<file path="config.mk">
export PLATFORM = ihp-sg13g2
export DESIGN_NAME = piso_reg_flat
export DESIGN_NICKNAME = d
export VERILOG_FILES = /design/src/rtl/serial_link_pkg.sv /design/src/rtl/piso_reg_if.sv /design/src/rtl/piso_reg.sv /design/src/flat_wrapper.sv
export SDC_FILE = /design/constraint.sdc
export NUM_CORES = 1
export LEC_CHECK = 0
export BUFFER_PORTS_ARGS = -buffer_cell sg13g2_buf_2
export CAP_MARGIN = 30
export CORE_MARGIN = 22
export CORE_UTILIZATION = 55
export CTS_CLUSTER_SIZE = 8
export DETAILED_ROUTE_END_ITERATION = 6
export PLACE_DENSITY = 0.83
export SLEW_MARGIN = 0
export SYNTH_ARGS = -nofsm -noshare
export SYNTH_HDL_FRONTEND = slang
export SYNTH_SLANG_ARGS = --single-unit
</file>
<file path="constraint.sdc">
create_clock -name clk_i -period 1.2 [get_ports clk_i]
set_input_delay 0 -clock clk_i [delete_from_list [all_inputs] [get_ports clk_i]]
set_output_delay 0 -clock clk_i [all_outputs]
set_load 0.03 [all_outputs]
</file>
<file path="src/rtl/serial_link_pkg.sv">
// Shared definitions for the on-chip serial link (PISO transmitter, SIPO receiver).
package serial_link_pkg;

    localparam int unsigned LINK_STATE_W = 2;

    typedef enum logic [LINK_STATE_W-1:0] {
        IDLE  = 2'd0,
        SHIFT = 2'd1,
        FLUSH = 2'd2
    } link_state_e;

endpackage

</file>
<file path="src/rtl/piso_reg_if.sv">
// Load handshake and serial strobe bundle of the PISO transmit register.
interface piso_reg_if #(
    parameter int unsigned INPUT_BW = 8
);

    logic [INPUT_BW-1:0] din_bus_i;
    logic                load_i;
    logic                load_ready_o;
    logic                serial_data_o;
    logic                serial_valid_o;
    logic                busy_o;
    logic                frame_done_o;

    modport master (
        output din_bus_i,
        output load_i,
        input  load_ready_o,
        input  serial_data_o,
        input  serial_valid_o,
        input  busy_o,
        input  frame_done_o
    );

    modport slave (
        input  din_bus_i,
        input  load_i,
        output load_ready_o,
        output serial_data_o,
        output serial_valid_o,
        output busy_o,
        output frame_done_o
    );

endinterface

</file>
<file path="src/rtl/piso_reg.sv">
// Parallel-in serial-out transmitter: MSB-first strobed bits, optional trailing
// flush strobe, and a one-word holding buffer for gapless back-to-back frames.
module piso_reg
    import serial_link_pkg::*;
#(
    parameter int unsigned INPUT_BW    = 8,
    parameter int unsigned TRAIL_FLUSH = 1
) (
    input  logic       clk_i,
    input  logic       reset_i,
    piso_reg_if.slave  bus
);

    localparam int unsigned           CNT_W    = $clog2(INPUT_BW);
    localparam logic [CNT_W-1:0]      LAST_BIT = CNT_W'(INPUT_BW - 1);

    link_state_e          state_q, state_d;
    logic [INPUT_BW-1:0]  shift_q, shift_d;
    logic [INPUT_BW-1:0]  hold_q, hold_d;
    logic                 hold_valid_q, hold_valid_d;
    logic [CNT_W-1:0]     cnt_q, cnt_d;

    logic                 serial_data_q, serial_data_d;
    logic                 serial_valid_q, serial_valid_d;
    logic                 busy_q, busy_d;
    logic                 frame_done_q, frame_done_d;

    logic                 load_acc;
    logic                 last_strobe;

    // State and datapath registers
    always_ff @(posedge clk_i) begin
        if (reset_i) begin
            state_q        <= IDLE;
            shift_q        <= '0;
            hold_q         <= '0;
            hold_valid_q   <= 1'b0;
            cnt_q          <= '0;
            serial_data_q  <= 1'b0;
            serial_valid_q <= 1'b0;
            busy_q         <= 1'b0;
            frame_done_q   <= 1'b0;
        end else begin
            state_q        <= state_d;
            shift_q        <= shift_d;
            hold_q         <= hold_d;
            hold_valid_q   <= hold_valid_d;
            cnt_q          <= cnt_d;
            serial_data_q  <= serial_data_d;
            serial_valid_q <= serial_valid_d;
            busy_q         <= busy_d;
            frame_done_q   <= frame_done_d;
        end
    end

    // Next-state, load routing and next output values
    always_comb begin
        state_d      = state_q;
        shift_d      = shift_q;
        hold_d       = hold_q;
        hold_valid_d = hold_valid_q;
        cnt_d        = cnt_q;

        load_acc    = bus.load_i && !hold_valid_q;
        last_strobe = (state_q == FLUSH) ||
                      ((state_q == SHIFT) && (cnt_q == LAST_BIT) && (TRAIL_FLUSH == 0));

        case (state_q)
            IDLE: begin
                if (load_acc) begin
                    state_d = SHIFT;
                    shift_d = bus.din_bus_i;
                    cnt_d   = '0;
                end
            end
            SHIFT: begin
                shift_d = {shift_q[INPUT_BW-2:0], 1'b0};
                cnt_d   = cnt_q + CNT_W'(1);
                if ((cnt_q == LAST_BIT) && (TRAIL_FLUSH != 0)) begin
                    state_d = FLUSH;
                    cnt_d   = '0;
                end
            end
            FLUSH: begin
                state_d = FLUSH;
            end
            default: begin
                state_d = IDLE;
            end
        endcase

        // A word arriving mid-frame parks in the holding register
        if (load_acc && (state_q != IDLE) && !last_strobe) begin
            hold_d       = bus.din_bus_i;
            hold_valid_d = 1'b1;
        end

        // End of frame: held word first, then a same-cycle load, else go idle
        if (last_strobe) begin
            cnt_d = '0;
            if (hold_valid_q) begin
                state_d      = SHIFT;
                shift_d      = hold_q;
                hold_valid_d = 1'b0;
            end else if (load_acc) begin
                state_d = SHIFT;
                shift_d = bus.din_bus_i;
            end else begin
                state_d = IDLE;
            end
        end

        serial_valid_d = (state_d != IDLE);
        busy_d         = (state_d != IDLE);
        serial_data_d  = (state_d == SHIFT) && shift_d[INPUT_BW-1];
        frame_done_d   = (state_d == FLUSH) ||
                         ((state_d == SHIFT) && (cnt_d == LAST_BIT) && (TRAIL_FLUSH == 0));
    end

    assign bus.load_ready_o   = !hold_valid_q;
    assign bus.serial_data_o  = serial_data_q;
    assign bus.serial_valid_o = serial_valid_q;
    assign bus.busy_o         = busy_q;
    assign bus.frame_done_o   = frame_done_q;

endmodule

</file>
<file path="src/flat_wrapper.sv">
// flat-port wrapper written by rule: the top's interface ports become plain ports
module piso_reg_flat import serial_link_pkg::*;
#(
    parameter int unsigned INPUT_BW    = 8,
    parameter int unsigned TRAIL_FLUSH = 1
)
  (clk_i, reset_i, bus_din_bus_i, bus_load_i, bus_load_ready_o, bus_serial_data_o, bus_serial_valid_o, bus_busy_o, bus_frame_done_o);
  piso_reg_if #(.INPUT_BW(INPUT_BW)) bus_i ();
  input  logic clk_i;
  input  logic reset_i;
  input wire logic [$bits(bus_i.din_bus_i)-1:0] bus_din_bus_i;
  input wire logic [$bits(bus_i.load_i)-1:0] bus_load_i;
  output wire logic [$bits(bus_i.load_ready_o)-1:0] bus_load_ready_o;
  output wire logic [$bits(bus_i.serial_data_o)-1:0] bus_serial_data_o;
  output wire logic [$bits(bus_i.serial_valid_o)-1:0] bus_serial_valid_o;
  output wire logic [$bits(bus_i.busy_o)-1:0] bus_busy_o;
  output wire logic [$bits(bus_i.frame_done_o)-1:0] bus_frame_done_o;
  assign bus_i.din_bus_i = bus_din_bus_i;
  assign bus_i.load_i = bus_load_i;
  assign bus_load_ready_o = bus_i.load_ready_o;
  assign bus_serial_data_o = bus_i.serial_data_o;
  assign bus_serial_valid_o = bus_i.serial_valid_o;
  assign bus_busy_o = bus_i.busy_o;
  assign bus_frame_done_o = bus_i.frame_done_o;
  piso_reg #(.INPUT_BW(INPUT_BW), .TRAIL_FLUSH(TRAIL_FLUSH)) u_core (.clk_i(clk_i), .reset_i(reset_i), .bus(bus_i));
endmodule
</file>
== Yosys cells after proc, flatten, opt, wreduce, memory -nomap -nowiden ==
Cells that the tools add are included.

* Add/subtract/negate cells: 1
* Multiply operators: 0
* Div/mod/pow operators: 0
* Order comparisons: 0
* Eq/ne operators: 6
* Shift-type cells: 0
* Multiplexer cells: 17
* Bitwise gates (word level): 0
* Reductions and logical operators: 12

{| class="wikitable"
|+ Operators by type and width
! kind !! number
|-
| $mux 8 || 4
|-
| $pmux 8 s2 || 1
|-
| $mux 2 || 4
|-
| $mux 3 || 2
|-
| $pmux 3 s2 || 1
|-
| $reduce_bool 2->1 || 3
|-
| $eq 2x1->1 const B || 2
|-
| $eq 2x2->1 const B || 2
|-
| $logic_and 1x1->1 || 4
|-
| $mux 1 || 4
|-
| $pmux 2 s2 || 1
|-
| $add 3x1->3 const B || 1
|-
| $eq 3x3->1 const B || 1
|-
| $logic_not 1->1 || 2
|-
| $logic_not 2->1 || 1
|-
| $ne 2x1->1 const B || 1
|-
| $reduce_and 2->1 || 1
|-
| $reduce_or 2->1 || 1
|}

* Flip-flop bits (word level): 25
* Latch bits: 0
* RAM bits: 0
* Memory bits (read-only): 0
* Input port bits: 11
* Output and inout bits: 5
* Memories kept: 0

== Longest topological paths before layout ==
Gate-level depths: netlist of run 1.

* Depth after elaboration: 8
* Mapped depth: 5
* Depth with buffers taken out: 4

== Worst setup path after synthesis of run 1 ==
No wires, ideal clock.

* Path type: reg-to-reg
* From: register u_core.state_q[1]
* To: register u_core.shift_q[1]
* Arrival: 826 ps
* Required time: 1071 ps
* Slack: 245 ps
* Cell stages (with the launch flop): 5
* Path buffers: 0
* Period minus slack after synthesis: 955 ps
* Cells stage by stage: dfrbpq_1 inv_1 nor3_2 a221oi_1 o21ai_1

* Longest elaborated chain between the ends: 5
* Elaborated cells between the ends (all ways): 7
* Those cells by class: 2 x eq/ne; 4 x mux; 1 x reduce/logical

{| class="wikitable"
|+ RTL lines
! item !! line !! text
|-
| from (decl) || piso_reg.sv:17 || <nowiki>link_state_e state_q, state_d;</nowiki>
|-
| from (signal assigned) || piso_reg.sv:44 || <nowiki>state_q <= state_d;</nowiki>
|-
| $eq 2x1->1 / $logic_not 2->1 (equally long branches) || - ||
|-
| $pmux 8 s2 || piso_reg.sv:68 || <nowiki>case (state_q)</nowiki>
|-
| $mux 8 || piso_reg.sv:105 || <nowiki>end else if (load_acc) begin</nowiki>
|-
| $mux 8 || piso_reg.sv:101 || <nowiki>if (hold_valid_q) begin</nowiki>
|-
| $mux 8 (*) || piso_reg.sv:99 || <nowiki>if (last_strobe) begin</nowiki>
|-
| to (signal assigned) || piso_reg.sv:45 || <nowiki>shift_q <= shift_d;</nowiki>
|-
| to (decl) || piso_reg.sv:18 || <nowiki>logic [INPUT_BW-1:0] shift_q, shift_d;</nowiki>
|}

Mark *: on every way between the ends. The rest lies on a longest branch, timed or not.
A chain may end at the register's enable or synchronous reset.

== Worst setup path in the final report of run 1 ==
* From: register u_core.hold_valid_q
* To: register u_core.shift_q[3]

* Longest elaborated chain between the ends: 7

{| class="wikitable"
|+ RTL lines
! item !! line !! text
|-
| from (decl) || piso_reg.sv:20 || <nowiki>logic hold_valid_q, hold_valid_d;</nowiki>
|-
| from (signal assigned) || piso_reg.sv:47 || <nowiki>hold_valid_q <= hold_valid_d;</nowiki>
|-
| $logic_not 1->1 || piso_reg.sv:64 || <nowiki>load_acc = bus.load_i && !hold_valid_q;</nowiki>
|-
| $logic_and 1x1->1 || piso_reg.sv:64 ||
|-
| $mux 8 || piso_reg.sv:70 || <nowiki>if (load_acc) begin</nowiki>
|-
| $pmux 8 s2 || piso_reg.sv:68 ||
|-
| $mux 8 || piso_reg.sv:105 ||
|-
| $mux 8 || piso_reg.sv:101 ||
|-
| $mux 8 (*) || piso_reg.sv:99 ||
|}

Marks and branches as above.

==> flow_summary_export.csv, run 1 <==
group,metric,value,unit
routing,drc,0,
timing,slew_headroom,88.90,%
floorplanning,start_util,57.07,%
synth,yosys.area.top_type,"dfrbpq_1",
place,place_congestion,0.4835,
routing,dr.first_iter.drc_count,65,
power_and_ir_drop,combinationalPowerShare,11.0,%
cts,cts_setup_buffers,0,
layout,nFillCells,191,
floorplanning,dieArea,11360,um^2
cts,htreeDepth,2,
critical_path,cp-end-kind,"flop",
synth,synth_most_common_cell,"dfrbpq_1",
cts,cts.path.max_buffers,2,
synth,synth_cell_type_count,30,
cts,clock_latency,210,ps
synth,ys.flop_type,"dfrbpq_1",
place,portBuffers,15,
synth,yosysWarnings,1,
power_and_ir_drop,p_sw,0.2764,mW
timing,setup_ws,110.1,ps
power_and_ir_drop,leakage,84.78,nW
floorplanning,row_count,16,
critical_path,critPathArrivalTime,1170,ps
timing,final_min_period_over_clock_period,90.83,%
routing,viasPerCell,5.708,
floorplanning,core-area,3774,um^2
grt,grt_use_total,5.093,%
timing,final.min_clock_period,1090,ps
critical_path,cp_cell_sequence,"mux2_2 -> a21oi_2 -> buf_1 -> nand3b_1 -> o21ai_1",
layout,syn2layout_area_growth,20.72,%
routing,firstDrtPassIters,4,
timing,worst_pin_slew,278.2,ps
timing,setup_viol,0,
critical_path,cp_num_buf_inv,1,
grt,grt_pass1_vias,1001,
timing,drv_fanout,0,
grt,grt_start_max_net_pins,9,
floorplanning,die_w,106.6,um
power_and_ir_drop,powerDensity,584.7,nW/um^2
critical_path,slowest_delay,280,ps
power_and_ir_drop,p_int,1.244,mW
routing,drt_wl_total,3.788,mm
critical_path,crit_path_top_delay_cell,"dfrbpq_1",
power_and_ir_drop,peakVddDrop,4.429,mV
critical_path,cp-start-kind,"flop",
power_and_ir_drop,seqPwrFrac,72.6,%
power_and_ir_drop,power.share.clock,16.4,%
floorplanning,taps,0,
timing,drv_slew,0,
layout,drive_gt1_share,15.17,%
place,pre_cts_ws,172.1,ps
floorplanning,io_pins,16,
timing,fin_tns_setup,0,ps
critical_path,cp_top_family,"flip-flops",
job,max_cap_violations,0,
cts,ctsResizeCount,0,
cts,path_clk_slew,80,ps
outcome,outcome,"complete, no violations",
timing,rsz0062_at_grt,"no",
grt,grt_pass1_wl,6.091,mm
grt,antenna_found_initial,0,
layout,multi_input_comb_area,887.2,um^2
timing,hold_viol,0,
synth,syn_area_per_cell,17.09,um^2
synth,synthCells,126,
routing,vias,1016,
critical_path,path_class,"flop to flop",
cts,cts_root_buffer,"buf_2",
critical_path,worstPathMaxFanout,7,
synth,yosysSeqAreaShare,52.32,%
cts,cts_tree,"built",
timing,fmax,917.5,MHz
synth,synth_area_leaders,"dfrbpq_1 (52%), nand2_1 (6.1%), a21oi_1 (5.5%), a221oi_1 (4.7%), and2_1 (3.8%)",
synth,netlist.area_leader.share,52.32,%
worst_hold_path,hold_path.class,"input port to flop",
synth,ys_top_cells_by_count,"dfrbpq_1 (23), nand2_1 (18), a21oi_1 (13)",
grt,overflow,0,
place,hpwl,2.788,mm
cts,cts_buffers,5,
power_and_ir_drop,switching_share,18.18,%
layout,seqCellArea,1127,um^2
layout,n_antenna_cell,0,
routing,ant_nets,0,
timing,finClkSkew,11.97,ps
floorplanning,dieHeight,106.6,um
critical_path,reg2reg_slack,110,ps
routing,wire_per_inst,21.28,um
cts,hold_buffers,9,
synth,ys_ff_latch,23,
critical_path,critPathRequiredTime,1280,ps
synth,syn_area,2154,um^2
cts,cts.sinks,23,
layout,fin_nets,190,
## worst min-delay path, cell delays in order
cell	delay [ps]
buf_2	70
o21ai_1	90
a21oi_1	70
## stage by stage
stage | cells | power, mW | instance area [um^2] | util (%) | hold slack (ps)
6_report | 178 | 1.520 | 2600 | 68.89 | 50.46
5_1_grt | 178 | 1.571 | 2600 | 68.89 | 42.23
4_1_cts | 178 | 1.527 | 2600 | 68.89 | 46.42
3_5_place_dp | 163 | 1.271 | 2402 | 63.65 | 159.2
3_3_place_gp | 163 | 1.266 | 2402 | 63.65 | 160.3
2_1_floorplan | 148 | 1.235 | 2313 | - | 105.8
## cells by family (layout without fill, tap and decap cells)
family,count (synthesis),count (layout),share of synthesized area [%]
XOR/XNOR,1,1,0.6740
AND/OR/NAND/NOR,55,55,23.84
multiplexers,1,1,0.9267
buffers and inverters,13,43,6.150
other,1,23,0.3370
flip-flops,23,23,52.32
AO/OA/AOI/OAI,32,32,15.75
## power groups by stage
stage	clock network (mW)	registers, mW	logic (mW)
2_1_floorplan	0	1.12	0.114
4_1_cts	0.259	1.10	0.166
3_3_place_gp	0	1.12	0.145
6_report	0.250	1.10	0.167
3_5_place_dp	0	1.12	0.148
5_1_grt	0.283	1.10	0.185
## cell usage in the layout, fill, tap and decap left out, types with 3 or more instances in the layout
cell,instances
a21oi_1,13
nand2_1,18
and2_1,9
dlygate4sd3_1,9
nand3b_1,6
nor2_1,5
o21ai_1,9
a221oi_1,7
buf_1,8
dfrbpq_1,23
nand3_1,3
tiehi,23
inv_1,6
buf_2,20
## final timing paths
path / from / cells past startpoint / endpoint
hold reg to reg: u_core.shift_q[5]$_SDFF_PP0_ / 2 / u_core.shift_q[5]$_SDFF_PP0_
hold / removal: bus_load_i / 3 / u_core.hold_valid_q$_SDFF_PP0_
setup reg to reg: u_core.hold_valid_q$_SDFF_PP0_ / 5 / u_core.shift_q[3]$_SDFF_PP0_
setup / recovery: u_core.hold_valid_q$_SDFF_PP0_ / 5 / u_core.shift_q[3]$_SDFF_PP0_
## area by class of cell
cell class | count | share of cell area (%)
clock buffer | 5 | 1.745
inverter | 5 | 1.047
multi-input combinational | 89 | 34.12
tie | 23 | 6.420
timing repair buffer | 32 | 13.12
sequential | 23 | 43.34
clock inverter | 1 | 0.2094
## sequential cells by signal, summed over array words and instances, names as in the netlist
register and count:
u_core.shift_q 7, u_core.hold_valid_q 1, u_core.state_q 2, u_core.bus.serial_valid_o 1
u_core.hold_q 8, u_core.cnt_q 3, u_core.bus.serial_data_o 1
## per-layer routing
metal   vias to the layer above  wire, um  track usage [%]
Metal1                      536         -                -
Metal2                      432      2015            13.46
Metal3                       48      1557            7.506
Metal4                        0       216           0.2675
Metal5                        -         0                0
Note: power is estimated with default switching activity, not from simulation.
==> run 2: changes to the inputs <==
CELL_PAD_IN_SITES_DETAIL_PLACEMENT = 1   (was not set)
CELL_PAD_IN_SITES_GLOBAL_PLACEMENT = 2   (was not set)
CORE_ASPECT_RATIO = 1.4   (was not set)
CORE_UTILIZATION = 38   (was 55)
CTS_CLUSTER_SIZE = 6   (was 8)
HOLD_SLACK_MARGIN = 0.15   (was not set)
PLACE_DENSITY = 0.84   (was 0.83)
==> run 2 against run 1 <==
Fmax increased by 1.7%. Count of clock-buffer cells in the layout unchanged. Core utilization decreased by 21 points. Sequential power about the same. Largest power group unchanged. Sequential share of layout area decreased by 0.92 points. Combinational power increased by 6%. Via count decreased by 0.49%. Total power increased by 5.9%. Largest cell class unchanged. Die area increased by 26%. Non-clock buffer count increased by 2. Flip-flop and latch count unchanged.
==> flow_summary_export.csv, run 2 (synthesis results as in run 1) <==
group,metric,value,unit
layout,n_antenna_cell,0,
cts,cts_tree,"built",
timing,fin_tns_setup,0,ps
power_and_ir_drop,powerDensity,605.9,nW/um^2
routing,viasPerCell,5.617,
layout,final_cell_mix,"dfrbpq_1 (23), tiehi (23), nand2_1 (18), buf_2 (18), a21oi_1 (13)",
timing,rsz0062_at_grt,"no",
timing,fmax,933.4,MHz
timing,worst_pin_slew,269.8,ps
cts,clock_latency,190,ps
layout,reg.largest.list,"u_core.hold_q: 8 flops, u_core.shift_q: 7 flops, u_core.cnt_q: 3 flops",
job,max_cap_violations,0,
floorplanning,dieArea,14320,um^2
floorplanning,row_count,23,
place,hpwl,3.094,mm
critical_path,worstPathMaxFanout,8,
cts,cts.path.max_buffers,2,
critical_path,critPathArrivalTime,1130,ps
critical_path,critPathRequiredTime,1260,ps
critical_path,path_class,"flop to flop",
routing,firstDrtPassIters,4,
timing,final.min_clock_period,1071,ps
timing,drv_fanout,0,
critical_path,critical_path_depth,4,
layout,post-route-util,48.22,%
routing,wire_per_inst,23.41,um
floorplanning,core-area,5509,um^2
outcome,outcome,"complete, no violations",
critical_path,r2r-end,"u_core.shift_q[4]$_SDFF_PP0_",
timing,slew_headroom,89.24,%
floorplanning,io_pins,16,
critical_path,cp-end-kind,"flop",
layout,nFillCells,396,
floorplanning,taps,0,
grt,grt_pass1_vias,1067,
critical_path,reg2regPathDepth,4,
grt,overflow,0,
floorplanning,die_w,107.6,um
critical_path,cp-endpoint,"u_core.shift_q[4]$_SDFF_PP0_",
power_and_ir_drop,peakVddDrop,3.970,mV
place,placed_cell_area,2415,um^2
place,portBuffers,15,
timing,drv_slew,0,
critical_path,cp-start-kind,"flop",
routing,dr.first_iter.drc_count,69,
routing,vias,1011,
timing,hold_viol,0,
cts,cts_setup_buffers,0,
layout,fin_nets,192,
critical_path,reg2reg_slack,130,ps
layout,syn2layout_area_growth,23.34,%
layout,drive_gt1_share,16.67,%
timing,final_min_period_over_clock_period,89.28,%
cts,htreeDepth,2,
critical_path,slowest_delay,270,ps
routing,drt_wl_total,4.213,mm
timing,finClkSkew,6.994,ps
place,place_congestion,0.4653,
critical_path,cp_cell_sequence,"inv_1 -> nor3_2 -> a221oi_1 -> o21ai_1",
floorplanning,dieHeight,133.1,um
critical_path,crit_path_top_delay_cell,"dfrbpq_1",
power_and_ir_drop,leakage,172.1,nW
grt,antenna_found_initial,0,
timing,setup_viol,0,
routing,drc,0,
critical_path,crit_start,"u_core.state_q[1]$_SDFF_PP0_",
layout,final_cell_area,2656,um^2
power_and_ir_drop,p_total,1.609,mW
floorplanning,start_util,39.10,%
grt,grt_pass1_wl,6.796,mm
grt,grt_start_max_net_pins,9,
critical_path,cp_top_family,"flip-flops",
layout,largest_register_ffs,8,
grt,grt_use_total,4.455,%
critical_path,cp_num_buf_inv,1,
critical_path,worstReg2RegStart,"u_core.state_q[1]$_SDFF_PP0_",
cts,cts.sinks,23,
cts,cts_root_buffer,"buf_4",
cts,path_clk_slew,50,ps
worst_hold_path,hold_path.class,"flop to flop",
routing,ant_nets,0,
cts,cts_buffers,5,
layout,regMostFlops,"u_core.hold_q",
[run 2: layer usage]
layer	routed length, um	GRT usage, %
Metal2	2453	11.98
Metal3	1533	6.077
Metal4	225	0.4723
Metal5	0	0
[run 2: final cells by class]
| cell class | count | area, um^2 | area share [%] |
|---|---|---|---|
| Multi-Input combinational cell | 89 | 887.2 | 33.40 |
| Timing Repair Buffer | 34 | 370.1 | 13.93 |
| Clock buffer | 5 | 72.58 | 2.732 |
| Tie cell | 23 | 166.9 | 6.284 |
| Sequential cell | 23 | 1127 | 42.42 |
| Inverter | 5 | 27.22 | 1.025 |
| Clock inverter | 1 | 5.443 | 0.2049 |
[run 2: worst register-to-register path, stage by stage (launching register included)]
cell and delay (ps):
dfrbpq_1 270, inv_1 150, nor3_2 270, a221oi_1 130, o21ai_1 110
[run 2: worst min-delay path by stage]
stage	startpoint	endpoint	slack, ps	cells past startpoint
2_1_floorplan	bus_din_bus_i[0]	u_core.hold_q[0]$_SDFFE_PP0P_	110	2
3_3_place_gp	bus_din_bus_i[0]	u_core.hold_q[0]$_SDFFE_PP0P_	180	3
3_5_place_dp	bus_din_bus_i[0]	u_core.hold_q[0]$_SDFFE_PP0P_	190	3
5_1_grt	u_core.hold_q[3]$_SDFFE_PP0P_	u_core.hold_q[3]$_SDFFE_PP0P_	320	2
4_1_cts	u_core.shift_q[3]$_SDFF_PP0_	u_core.shift_q[3]$_SDFF_PP0_	300	2
6_report	u_core.hold_q[3]$_SDFFE_PP0P_	u_core.hold_q[3]$_SDFFE_PP0P_	300	2
[run 2: report_power, final]
group | internal (mW) | switching, mW
logic | 0.0796 | 0.0979
registers | 1.09 | 0.0199
clock network | 0.156 | 0.165
[run 2: timing repair]
action	CTS	global route
endpoints found under the hold margin	22	0
hold buffers	10	0
endpoints found under the setup margin	0	0
gates resized for setup	0	0
[run 2: stage by stage]
| stage | std cells | hold slack (ps) | worst slack [ps] |
|---|---|---|---|
| 4_1_cts | 180 | 303.1 | 118.6 |
| 6_report | 180 | 301.7 | 128.6 |
| 5_1_grt | 180 | 321.0 | 31.80 |
| 2_1_floorplan | 148 | 105.8 | 245.2 |
| 3_5_place_dp | 164 | 185.7 | 139.7 |
| 3_3_place_gp | 164 | 176.1 | 196.6 |
